**src/rtl/ori_bus_pkg.sv**
```systemverilog
// Shared types for the Orion 8080-style bus master: cycle codes, status bytes, FSM states.
// Status bit map follows the 8080: D7 MEMR, D6 INP, D5 M1, D4 OUT, D1 WO_n.
package ori_bus_pkg;

  typedef enum logic [2:0] {
    CYC_FETCH = 3'd0,
    CYC_MEMRD = 3'd1,
    CYC_MEMWR = 3'd2,
    CYC_IORD  = 3'd3,
    CYC_IOWR  = 3'd4
  } cyc_t;

  localparam logic [7:0] ST_FETCH = 8'hA2;
  localparam logic [7:0] ST_MEMRD = 8'h82;
  localparam logic [7:0] ST_MEMWR = 8'h00;
  localparam logic [7:0] ST_IORD  = 8'h42;
  localparam logic [7:0] ST_IOWR  = 8'h10;

  typedef enum logic [2:0] {
    S_IDLE = 3'd0,
    S_T1   = 3'd1,
    S_T2   = 3'd2,
    S_TW   = 3'd3,
    S_T3   = 3'd4
  } state_t;

  // Reserved request codes fall back to a plain memory read.
  function automatic cyc_t decode_type(input logic [2:0] t);
    case (t)
      3'd0:    return CYC_FETCH;
      3'd2:    return CYC_MEMWR;
      3'd3:    return CYC_IORD;
      3'd4:    return CYC_IOWR;
      default: return CYC_MEMRD;
    endcase
  endfunction

  function automatic logic [7:0] status_of(input cyc_t c);
    case (c)
      CYC_FETCH: return ST_FETCH;
      CYC_MEMWR: return ST_MEMWR;
      CYC_IORD:  return ST_IORD;
      CYC_IOWR:  return ST_IOWR;
      default:   return ST_MEMRD;
    endcase
  endfunction

  function automatic logic is_write(input cyc_t c);
    return (c == CYC_MEMWR) || (c == CYC_IOWR);
  endfunction

endpackage

```
**src/rtl/ori_phase_gen.sv**
```systemverilog
// Free-running T-state phase counter; f1 pulses while the count is 0, f2 while it is T_DIV/2.
// Both pulses are registered, so they are glitch-free single-clock strobes.
module ori_phase_gen #(
  parameter int T_DIV = 4
) (
  input  logic clk_i,
  input  logic rst_i,
  output logic f1,
  output logic f2
);

  localparam int CW = $clog2(T_DIV);

  logic [CW-1:0] cnt;

  // Pulses are decoded one count early so they line up with the count they name.
  always_ff @(posedge clk_i or posedge rst_i) begin
    if (rst_i) begin
      cnt <= '0;
      f1  <= 1'b0;
      f2  <= 1'b0;
    end else begin
      cnt <= (cnt == CW'(T_DIV - 1)) ? '0 : cnt + 1'b1;
      f1  <= (cnt == CW'(T_DIV - 1));
      f2  <= (cnt == CW'(T_DIV / 2 - 1));
    end
  end

endmodule

```
**src/rtl/ori_bus_master.sv**
```systemverilog
// 8080-style bus cycle generator: one request becomes T1/T2/(TW)/T3 with SYNC, DBIN and WR_n.
// Requests are taken only on f1 in IDLE or at the end of T3, allowing back-to-back cycles.
module ori_bus_master
  import ori_bus_pkg::*;
#(
  parameter int T_DIV  = 4,
  parameter int ADDR_W = 16
) (
  input  logic              clk_i,
  input  logic              rst_i,
  input  logic              req_valid_i,
  output logic              req_ready_o,
  input  logic [2:0]        req_type_i,
  input  logic [ADDR_W-1:0] req_addr_i,
  input  logic [7:0]        req_wdata_i,
  output logic [7:0]        rdata_o,
  output logic              rdata_valid_o,
  output logic              cpu_f1_o,
  output logic              cpu_f2_o,
  output logic              cpu_sync_o,
  output logic              cpu_dbin_o,
  output logic              cpu_wr_n_o,
  input  logic              cpu_ready_i,
  output logic [ADDR_W-1:0] cpu_addr_o,
  output logic [7:0]        cpu_data_o,
  output logic              cpu_data_oe_o,
  input  logic [7:0]        cpu_data_i
);

  logic f1, f2;
  state_t state, state_nxt;
  cyc_t cyc;
  logic [7:0] wdata_q;
  logic ready_q, accept, is_rd, to_t3;
  logic sync_d, dbin_d, wr_n_d, oe_d, rvld_d;
  logic [7:0] data_d, rdata_d;
  logic [ADDR_W-1:0] addr_d;

  ori_phase_gen #(.T_DIV(T_DIV)) u_phase (
    .clk_i (clk_i),
    .rst_i (rst_i),
    .f1    (f1),
    .f2    (f2)
  );

  assign cpu_f1_o    = f1;
  assign cpu_f2_o    = f2;
  assign req_ready_o = f1 && (state == S_IDLE || state == S_T3);
  assign accept      = req_valid_i && req_ready_o;
  assign is_rd       = !is_write(cyc);
  assign to_t3       = (state_nxt == S_T3) && (state != S_T3);

  always_ff @(posedge clk_i or posedge rst_i) begin
    if (rst_i) begin
      state   <= S_IDLE;
      cyc     <= CYC_FETCH;
      wdata_q <= 8'h00;
      ready_q <= 1'b0;
    end else begin
      state <= state_nxt;
      if (accept) begin
        cyc     <= decode_type(req_type_i);
        wdata_q <= req_wdata_i;
      end
      if (f2 && (state == S_T2 || state == S_TW))
        ready_q <= cpu_ready_i;
    end
  end

  always_comb begin
    state_nxt = state;
    if (f1) begin
      case (state)
        S_IDLE:  if (accept) state_nxt = S_T1;
        S_T1:    state_nxt = S_T2;
        S_T2:    state_nxt = ready_q ? S_T3 : S_TW;
        S_TW:    if (ready_q) state_nxt = S_T3;
        S_T3:    state_nxt = accept ? S_T1 : S_IDLE;
        default: state_nxt = S_IDLE;
      endcase
    end
  end

  always_comb begin
    sync_d  = cpu_sync_o;
    dbin_d  = cpu_dbin_o;
    wr_n_d  = cpu_wr_n_o;
    oe_d    = cpu_data_oe_o;
    data_d  = cpu_data_o;
    addr_d  = cpu_addr_o;
    rdata_d = rdata_o;
    rvld_d  = 1'b0;
    if (accept)
      addr_d = req_addr_i;
    if (f2) begin
      case (state)
        S_T1: begin
          sync_d = 1'b1;
          data_d = status_of(cyc);
          oe_d   = 1'b1;
        end
        S_T2: begin
          sync_d = 1'b0;
          if (is_rd) begin
            oe_d   = 1'b0;
            dbin_d = 1'b1;
          end else begin
            data_d = wdata_q;
          end
        end
        S_T3: if (is_rd) begin
          rdata_d = cpu_data_i;
          rvld_d  = 1'b1;
          dbin_d  = 1'b0;
        end
        default: ;
      endcase
    end
    // Write strobe spans exactly T3: dropped on entry, released on the exit f1.
    if (f1) begin
      if (to_t3 && !is_rd)
        wr_n_d = 1'b0;
      if (state == S_T3) begin
        wr_n_d = 1'b1;
        oe_d   = 1'b0;
      end
    end
  end

  always_ff @(posedge clk_i or posedge rst_i) begin
    if (rst_i) begin
      cpu_sync_o    <= 1'b0;
      cpu_dbin_o    <= 1'b0;
      cpu_wr_n_o    <= 1'b1;
      cpu_data_oe_o <= 1'b0;
      cpu_data_o    <= 8'h00;
      cpu_addr_o    <= '0;
      rdata_o       <= 8'h00;
      rdata_valid_o <= 1'b0;
    end else begin
      cpu_sync_o    <= sync_d;
      cpu_dbin_o    <= dbin_d;
      cpu_wr_n_o    <= wr_n_d;
      cpu_data_oe_o <= oe_d;
      cpu_data_o    <= data_d;
      cpu_addr_o    <= addr_d;
      rdata_o       <= rdata_d;
      rdata_valid_o <= rvld_d;
    end
  end

endmodule
```
**config.mk**
```make
export PLATFORM = ihp-sg13g2
export DESIGN_NAME = ori_bus_master
export DESIGN_NICKNAME = d
export VERILOG_FILES = /design/src/rtl/ori_bus_pkg.sv /design/src/rtl/ori_phase_gen.sv /design/src/rtl/ori_bus_master.sv
export SDC_FILE = /design/constraint.sdc
export NUM_CORES = 1
export LEC_CHECK = 0
export ABC_CLOCK_PERIOD_IN_PS = 1400
export BUFFER_PORTS_ARGS = -buffer_cell sg13g2_buf_2
export CAP_MARGIN = 10
export CORE_UTILIZATION = 43
export CTS_CLUSTER_SIZE = 7
export DETAILED_ROUTE_END_ITERATION = 10
export GPL_TIMING_DRIVEN = 0
export PLACE_DENSITY_LB_ADDON = 0.15
export SYNTH_ARGS = -nofsm -noshare
export SYNTH_HDL_FRONTEND = slang
export SYNTH_SLANG_ARGS = --single-unit
```
**constraint.sdc**
```tcl
create_clock -name clk_i -period 1.4 [get_ports clk_i]
set_input_delay 0 -clock clk_i [delete_from_list [all_inputs] [get_ports clk_i]]
set_output_delay 0 -clock clk_i [all_outputs]
set_load 0.02 [all_outputs]
```
## Yosys cells after proc, flatten, opt, wreduce, memory -nomap -nowiden

Cells that the tools add are included.

- Flip-flop bits (word level): 56
- Logic and storage cells: 78
- Input port bits: 39
- Output and inout port bits: 40

- Eq/ne operators: 17
- Muxes and demuxes: 25
- Bitwise gates (word level): 1
- Reduce and logical (&&, ||, !) cells: 19
- Add/sub/neg operators: 1

Operators by type and width:

| kind | count |
|---|---|
| 8-bit one-hot mux with 4 select lines | 1 |
| 3-bit by 2-bit equality test with 1-bit output (second input constant) | 6 |
| 8-bit one-hot mux with 2 select lines | 1 |
| 3-bit one-hot mux with 5 select lines | 1 |
| 3-bit equality test (second input constant) | 4 |
| 1-bit 2-to-1 mux | 12 |
| 3-bit 2-to-1 mux | 4 |
| 3-bit one-hot mux with 4 select lines | 1 |
| 3-bit zero test | 3 |
| 8-bit 2-to-1 mux | 1 |
| 2-bit != test (second input constant) | 3 |
| 1-bit one-hot mux with 2 select lines | 3 |
| 3-bit AND reduction | 2 |
| 2-bit nonzero test | 3 |
| 1-bit logical AND | 5 |
| 2-bit AND reduction | 2 |
| 4-bit AND reduction | 1 |
| 3-bit by 1-bit equality test with 1-bit output (second input constant) | 1 |
| 1-bit logical OR | 3 |
| 3-bit != test (second input constant) | 1 |
| 2-bit by 1-bit adder with 2-bit output (second input constant) | 1 |
| 2-bit by 1-bit equality test with 1-bit output (second input constant) | 1 |
| 2-bit equality test (second input constant) | 1 |
| 2-bit 2-to-1 mux | 1 |
| 1-bit inverter | 1 |

## Longest topological paths before layout

Gate-level depths: netlist of run 1.

- Depth in word-level cells: 12
- Gate-level depth with buffers: 7
- Gate-level depth less buffers: 4

## Modules after synthesis

From an unflattened synthesis of run 1, not the netlist that was laid out.

- Cells, all modules: 192
- Area, all modules: 4,318.0 µm²

Modules (own cells, without submodules):

| module | cells an instance | instances | area an instance (µm²) |
|---|---|---|---|
| ori_bus_master | 183 | 1 | 4,078.5 |
| ori_phase_gen | 9 | 1 | 239.5 |

## Least setup slack after synthesis of run 1

Ideal clock, no wire load.

- Kind: reg2reg
- Start point: register state[0]
- End point: register rdata_o[0]
- Required time: 1,278 ps
- Stages on the path, launching flop included: 7
- Setup slack: 435 ps
- Arrival time: 843 ps
- Cells stage by stage: dfrbpq_1 -> buf_16 -> nand2b_2 -> or2_1 -> nor3_2 -> buf_8 -> mux2_1

- Word-level cells in the longest chain between the ends: 2

Ends and longest elaborated chain:

| item | line | RTL |
|---|---|---|
| start, declared | ori_bus_master.sv:31 | `state_t state, state_nxt;` |
| start signal, assigned | ori_bus_master.sv:60 | `state <= state_nxt;` |
| 3-bit equality test | ori_bus_master.sv:96 | `case (state)` |
| 3-bit AND reduction (no source line) | -- |  |
| end signal, assigned | ori_bus_master.sv:147 | `rdata_o <= rdata_d;` |
| end, declared | ori_bus_master.sv:16 | `output logic [7:0] rdata_o,` |

No other way between the ends.
A chain may end at the register's enable or synchronous reset.

## Final worst setup path of run 1

Same ends and word-level chain as after synthesis.

==> results_dict.tcl, run 1 <==
set metrics [dict create \
    cpMaxStageDelayCell "sg13g2_dfrbpq_1" \
    cp-start-kind "register" \
    cts_inserted_buffers 9 \
    end_kind "register" \
    synth_compound_gate_area_share_pct 7.748 \
    yosys_register_bits 56 \
    reg2regPathDepth 8 \
    routed_length_per_instance_um 25.59 \
    num_tap_cells 0 \
    r2r-start "state[0]" \
    postRouteWirelength_mm 8.522 \
    vias_per_cell 5.342 \
    dieHeight_um 135.6 \
    dominant_combinational_cell_family_by_area_after_synthesis "multiplexers" \
    worst-path-max-fanout 8 \
    via_count_of_the_first_global_routing_pass 1968 \
    synth_cells 192 \
    ff2ff_setup_slack_ns 0.10 \
    grt-ovfl-total 0 \
    finalHoldViolCount 0 \
    clock-sinks 56 \
    cpLargestDelayFamily "buffers and inverters" \
    hold-path-cell-count 4 \
    num-fill-cells 486 \
    p_leak_nw 295.0 \
    placeableCoreArea_sq_um 9859 \
    transition_at_the_pin_with_the_smallest_max_transition_slack_ns 0.2936 \
    multi_input_comb_area_sq_um 1374 \
    timing.final.max_slew_violations 0 \
    grtUsageTotal_pct 6.435 \
    worstPathCellList "buf_16 -> buf_2 -> nand2b_2 -> or2_1 -> nor3_2 -> buf_8 -> buf_2 -> mux2_1" \
    hold_path_origin "req_type_i[2]" \
    die_width_um 135.6 \
    postSynthAreaPerCell_sq_um 22.67 \
    routed-via-count 1779 \
    cp_arrival_ns 1.41 \
    worst_slew_margin_rel_pct 88.29 \
    worst_skew_pair.late_latency_ns 0.23 \
    min_path_type "primary input to register" \
    post-synth-top-count-cell "sg13g2_dfrbpq_1" \
    final_antenna_net_count 0 \
    numPlacedInstances 286 \
    initialDrtViolationCount 85 \
    ioPinCount 79 \
    rsz0062_at_grt "false" \
    ctsRootBufferMaster "sg13g2_buf_4" \
    floorplan.rows 26 \
    power.ir.vdd_worst_mv 7.504 \
    gpl.final_weighted_congestion 0.5608 \
    drv_fanout 0 \
    max_cap_viol_count 0 \
    drc 0 \
    seq_area_frac_synth_pct 63.03 \
    synth_xor_xnor_area_share_pct 1.000 \
    antennaDiodeCount 0 \
    cts_tree "done" \
    port_buffer_cells 78 \
    sequential_cell_area_sq_um 2743 \
    cts.clk_slew.worst_paths_ns 0.05 \
    synth_top_cells_by_count "sg13g2_dfrbpq_1 (56), sg13g2_mux2_1 (34), sg13g2_inv_1 (16), sg13g2_o21ai_1 (16), sg13g2_nand2_1 (10)" \
    crit_reg_reg_endpoint "rdata_o[0]" \
    min_period_over_period_pct 92.76 \
    critical_path_class "register to register" \
    critical_path_required_ns 1.51 \
    status "complete, no violations" \
    netlist_top_cells_area "sg13g2_dfrbpq_1 (63%), sg13g2_mux2_1 (14%), sg13g2_o21ai_1 (3.3%), sg13g2_inv_1 (2.0%), sg13g2_a21oi_1 (1.7%)" \
    finalNonFillerCells 333 \
    timing.hold.worst_endpoint "cyc[2]" \
    1st_pass_router_iterations 4 \
    final_net_count 374 \
    final.min_clock_period_ns 1.299 \
    final_layout_size_suffix_gt1_share_pct 31.23 \
    synthesis.nets 231 \
    setup_tns_ns 0 \
    path_common_cell "sg13g2_buf_2" \
    hpwl_mm 6.179 \
    antenna_found_initial 0 \
    yosys_warning_total 1 \
    grt_max_degree 9 \
    synth.largest_area_cell "sg13g2_dfrbpq_1" \
    cell_area_after_synthesis_sq_um 4353 \
    synthDistinctLibCells 29 \
    worst_clock_skew_ns 0.004514 \
    grt_pass1_wl_mm 12.87 \
    ctsLongestPathBuffers 2 \
    synth_mux_area_share_pct 14.17 \
    power_per_cell_area_nw_per_um2 879.4 \
    die_area_sq_um 18390 \
    design_power_total_mw 5.218 \
    finalSetupViolCount 0 \
    area_fraction_in_and_or_nand_and_nor_cells_after_synthesis_pct 8.629 \
    worst_path_buf_inv 4 \
    synth-main-ff-cell "sg13g2_dfrbpq_1" \
    synthesis_to_finish_area_growth_pct 36.31 \
    netlist.area_leader.share_pct 63.03 \
    post-cts-setup-buffers 0 \
    fmax_mhz 770.1 \
    critPathMaxStageDelay_ns 0.21 \
    hold-worst-slack_ns 0.02262 \
    ctsHtreeMaxLevel 3 \
    initial_core_util_pct 44.15 \
]
-- placed cells by master (no fill, tap or decap), types with 2 or more instances in the layout --
cell	netlist	final
sg13g2_nor2_1	7	7
sg13g2_buf_2	3	84
sg13g2_buf_4	2	11
sg13g2_a21oi_1	8	8
sg13g2_inv_1	16	16
sg13g2_a22oi_1	6	6
sg13g2_xor2_1	2	2
sg13g2_or2_1	2	2
sg13g2_nor2b_1	2	2
sg13g2_dfrbpq_1	56	56
sg13g2_nand3_1	3	3
sg13g2_buf_8	2	2
sg13g2_a21o_1	2	2
sg13g2_and2_1	4	4
sg13g2_nor4_1	2	2
sg13g2_dlygate4sd3_1	0	38
sg13g2_mux2_1	34	34
sg13g2_o21ai_1	16	16
sg13g2_buf_1	0	13
sg13g2_nand2b_1	4	4
sg13g2_nand2_1	10	10
sg13g2_nor2_2	2	2
-- cell families (layout without fill, tap and decap cells) --
group	Yosys count	after routing
compound gates	34	34
xor+xnor	3	3
buf+inv	24	165
flops	56	56
mux	34	34
simple gates	41	41
-- what timing repair did --
action                                 in CTS  in global routing
setup endpoints to repair                   7                 16
hold buffers                               38                  0
gates cloned                                0                  0
resized for setup                           1                  2
endpoints found under the hold margin      37                  0
-- worst min-delay path, cell delays in order --
cell           delay (ns)
sg13g2_buf_2         0.06
sg13g2_inv_1         0.04
sg13g2_nor4_1        0.05
sg13g2_a21o_1        0.07
-- sequential cells by signal, indices dropped and copies added (netlist names) --
name / count
cpu_dbin_o: 1
cpu_data_oe_o: 1
cpu_sync_o: 1
cpu_data_o: 8
state: 3
u_phase.f1: 1
rdata_valid_o: 1
cpu_addr_o: 16
u_phase.f2: 1
wdata_q: 8
rdata_o: 8
cpu_wr_n_o: 1
cyc: 3
u_phase.cnt: 2
ready_q: 1
-- metal layers --
layer | part of all wire, % | wire length, um | vias to the layer above | GRT usage, %
Metal1 | - | - | 986 | -
Metal2 | 54 | 4629 | 783 | 16.36
Metal3 | 45 | 3809 | 10 | 10.09
Metal4 | 0.97 | 83 | 0 | 0
Metal5 | 0 | 0 | - | 0
-- metrics by stage --
step | setup WS, ns | instance area (sq um) | utilization [%]
6_report | 0.1014 | 5933 | 60.18
3_5_place_dp | -0.03701 | 5176 | 52.50
5_1_grt | 0.02858 | 5933 | 60.18
4_1_cts | 0.03544 | 5929 | 60.14
2_1_floorplan | 0.2107 | 4353 | -
3_3_place_gp | -0.2094 | 5060 | 51.32
-- worst max-delay path by stage --
| stage | from | end | slack (ns) | depth (start not counted) |
|---|---|---|---|---|
| floorplan | rst_i | cpu_addr_o[0] | 0.21 | 1 |
| global placement | rst_i | rdata_o[6] | -0.21 | 2 |
| detailed placement | state[0] | rdata_o[0] | -0.04 | 8 |
| CTS | state[0] | rdata_o[0] | 0.04 | 8 |
| global route | state[0] | rdata_o[0] | 0.03 | 8 |
| finish | state[0] | rdata_o[0] | 0.10 | 8 |
-- layout make-up --
cell class | instances | share of cell area, %
sequential | 56 | 46.24
timing repair buffer | 132 | 24.43
inverter | 16 | 1.468
clock buffer | 9 | 2.202
multi-input combinational | 112 | 23.15
buffer | 8 | 2.508
-- power breakdown --
group          internal, mW  switching (mW)  total, mW
registers              3.02           0.257       3.28
clock network         0.237           0.316      0.554
logic                 0.707           0.677       1.38
total                  3.97            1.25       5.22
(Power assumes the default switching activity.)
==> run 2: changes to the inputs <==
- SYNTH_HIERARCHICAL: not set -> 1
==> run 2 against run 1 <==
Compared with the run above:
- count of clock-buffer cells in the layout unchanged
- first-iteration DRC count is 13% lower
- die area down 0.59%
- worst hold slack barely moved
- highest routed layer is now Metal5
- design area is 0.37% lower
- fmax increased by 1.1%
- setup slack gained 0.015 ns
- clock skew grew 0.00077 ns
- via count up 2.8%
- cell count rose by 0.30%
- non-clock buffer count grew 1
- routed wire length shrank 0.13%
==> results_dict.tcl, run 2 <==
set metrics [dict create \
    area_fraction_in_and_or_nand_and_nor_cells_after_synthesis_pct 8.656 \
    path_common_cell "sg13g2_buf_2" \
    top_register "cpu_addr_o" \
    routed-via-count 1828 \
    max_cap_viol_count 0 \
    antenna_found_initial 0 \
    rsz0062_at_grt "false" \
    dieHeight_um 135.2 \
    r2r-start "state[0]" \
    grt_use_metal4_pct 0.1552 \
    initial_core_util_pct 44.01 \
    end_kind "register" \
    critical_path_class "register to register" \
    p_leak_nw 289.7 \
    grt-ovfl-total 0 \
    timing.hold.worst_endpoint "cyc[2]" \
    placeableCoreArea_sq_um 9812 \
    postSynthAreaPerCell_sq_um 22.49 \
    design_power_total_mw 5.324 \
    timing.final.max_slew_violations 0 \
    critPathMaxStageDelay_ns 0.19 \
    dr_wl_metal3_mm 3.692 \
    final_net_count 375 \
    yosys_warning_total 4 \
    worst_clock_skew_ns 0.005287 \
    cts_tree "done" \
    synth_mux_area_share_pct 13.87 \
    synth-main-ff-cell "sg13g2_dfrbpq_1" \
    final.min_clock_period_ns 1.284 \
    ctsLongestPathBuffers 2 \
    cpMaxStageDelayCell "sg13g2_dfrbpq_1" \
    die_width_um 135.2 \
    transition_at_the_pin_with_the_smallest_max_transition_slack_ns 0.2841 \
    postRouteWirelength_mm 8.511 \
    numPlacedInstances 286 \
    synthesis.nets 231 \
    worst-path-max-fanout 8 \
    final_cell_area_sq_um 5911 \
    synth_compound_gate_area_share_pct 7.515 \
    clock-sinks 56 \
    power_per_cell_area_nw_per_um2 900.6 \
    post_dp_cell_area_sq_um 5142 \
    num-fill-cells 498 \
    finalNonFillerCells 334 \
    vias_per_cell 5.473 \
    hold_path_origin "req_type_i[2]" \
    antennaDiodeCount 0 \
    cts_inserted_buffers 9 \
    synth_top_cells_by_count "sg13g2_dfrbpq_1 (56), sg13g2_mux2_1 (33), sg13g2_inv_1 (19), sg13g2_o21ai_1 (16)" \
    yosys_register_bits 56 \
    synth_cells 192 \
    final_layout_size_suffix_gt1_share_pct 30.54 \
    dominant_combinational_cell_family_by_area_after_synthesis "multiplexers" \
    synth_xor_xnor_area_share_pct 1.008 \
    hpwl_mm 6.292 \
    critical_path_required_ns 1.52 \
    worst_skew_pair.late_latency_ns 0.24 \
    crit_reg_reg_endpoint "cyc[2]" \
    ioPinCount 79 \
    ctsHtreeMaxLevel 3 \
    netlist_top_cells_area "sg13g2_dfrbpq_1 (64%), sg13g2_mux2_1 (14%), sg13g2_o21ai_1 (3.4%), sg13g2_inv_1 (2.4%), sg13g2_a22oi_1 (1.8%)" \
    most_frequent_standard_cell_in_the_layout_excluding_fill_and_tap_cells "sg13g2_buf_2" \
    status "complete, no violations" \
    finalHoldViolCount 0 \
    cp-start-kind "register" \
    die_area_sq_um 18280 \
    reg2regPathDepth 9 \
    metal4RoutedLength_um 82 \
    seq_area_frac_synth_pct 63.53 \
    final_antenna_net_count 0 \
    cp_arrival_ns 1.41 \
    via_count_of_the_first_global_routing_pass 1982 \
    post-synth-top-count-cell "sg13g2_dfrbpq_1" \
    floorplan.rows 26 \
    routedLengthmetal2_mm 4.730 \
    worstPathCellList "buf_8 -> buf_2 -> nor2_2 -> nand3_1 -> buf_2 -> buf_8 -> buf_2 -> nor4_1 -> a21o_1" \
    drc 0 \
    most-common-layout-cells "sg13g2_buf_2 (83), sg13g2_dfrbpq_1 (56), sg13g2_dlygate4sd3_1 (38), sg13g2_mux2_1 (33), sg13g2_inv_1 (19)" \
    finalSetupViolCount 0 \
    synthDistinctLibCells 26 \
    synth.largest_area_cell "sg13g2_dfrbpq_1" \
    global_route.usage.metal3_pct 10.19 \
    min_period_over_period_pct 91.71 \
    flip_flop_count_of_the_largest_register_all_copies_and_words_added 16 \
    grt_pass1_wl_mm 13.25 \
    grt_busiest_layer "Metal2" \
    synthesis_to_finish_area_growth_pct 36.89 \
    ctsRootBufferMaster "sg13g2_buf_4" \
    num_tap_cells 0 \
    fmax_mhz 778.8 \
    grt_use_metal2_pct 16.94 \
    hold-path-cell-count 4 \
    port_buffer_cells 78 \
    ff2ff_setup_slack_ns 0.12 \
    netlist.area_leader.share_pct 63.53 \
    1st_pass_router_iterations 4 \
    routed_length_per_instance_um 25.48 \
    worst_slew_margin_rel_pct 88.67 \
    grtUsageTotal_pct 6.625 \
    cell_area_after_synthesis_sq_um 4318 \
    grt_max_degree 9 \
    min_path_type "primary input to register" \
    power.ir.vdd_worst_mv 8.578 \
    cts.clk_slew.worst_paths_ns 0.05 \
    drv_fanout 0 \
    initialDrtViolationCount 74 \
    gpl.final_weighted_congestion 0.5317 \
]
## run 2: through the flow
stage	setup slack (ns)	utilization [%]	TNS (ns)	hold WS, ns
finish	0.1160	60.24	0	0.02284
global route	0.0004945	60.24	0	0.01076
CTS	0.02340	60.13	0	0.01256
detailed placement	-0.05174	52.40	-0.05174	0.1932
global placement	-0.1544	51.22	-7.305	0.1893
floorplan	0.2820	-	0	0.1051
## run 2: cell families (layout without fill, tap and decap cells)
family / Yosys count / after routing
multiplexers: 33 / 33
AND/OR/NAND/NOR: 40 / 40
buffers and inverters: 27 / 169
flip-flops: 56 / 56
AO/OA/AOI/OAI: 33 / 33
XOR/XNOR: 3 / 3
## run 2: report_power, final
group / internal [mW] / switching [mW] / total (mW)
Sequential: 3.04 / 0.239 / 3.28
Clock: 0.237 / 0.318 / 0.555
Combinational: 0.741 / 0.752 / 1.49
Total: 4.02 / 1.31 / 5.32
## run 2: cell type report
class | instances | area (sq um) | share of cell area [%]
sequential | 56 | 2743 | 46.41
buffer | 8 | 130.6 | 2.210
multi-input combinational | 109 | 1344 | 22.74
clock buffer | 9 | 130.6 | 2.210
inverter | 19 | 103.4 | 1.750
timing repair buffer | 133 | 1459 | 24.68
## run 2: worst max-delay path by stage
stage	to	slack, ns	cells past startpoint	startpoint
after floorplan	cpu_addr_o[0]	0.28	1	rst_i
after global placement	rdata_o[1]	-0.15	2	rst_i
after CTS	rdata_o[2]	0.02	6	cyc[2]
after global routing	cyc[2]	0.0005	9	state[0]
final	cyc[2]	0.12	9	state[0]
after detailed placement	cyc[2]	-0.05	9	state[0]
## run 2: what timing repair did
| action | in CTS | in global routing |
|---|---|---|
| hold buffers | 38 | 0 |
| setup endpoints to repair | 5 | 15 |
| gates resized for setup | 3 | 2 |
| setup buffers | 0 | 1 |
| pin swaps | 0 | 1 |
| hold endpoints to repair | 37 | 0 |
| cloned | 0 | 0 |
## run 2: layer usage
layer | share of wire [%] | vias to the layer above
Metal3 | 43 | 20
Metal4 | 0.96 | 2
Metal1 | - | 991
Metal2 | 56 | 815
Metal5 | 0.070 | -
## run 2: critical path, delay by kind of cell, from the launching register on
family | cells | cell delay [ns]
buffers and inverters | 5 | 0.52
AND/OR/NAND/NOR | 3 | 0.35
flip-flops | 1 | 0.19
AO/OA/AOI/OAI | 1 | 0.10
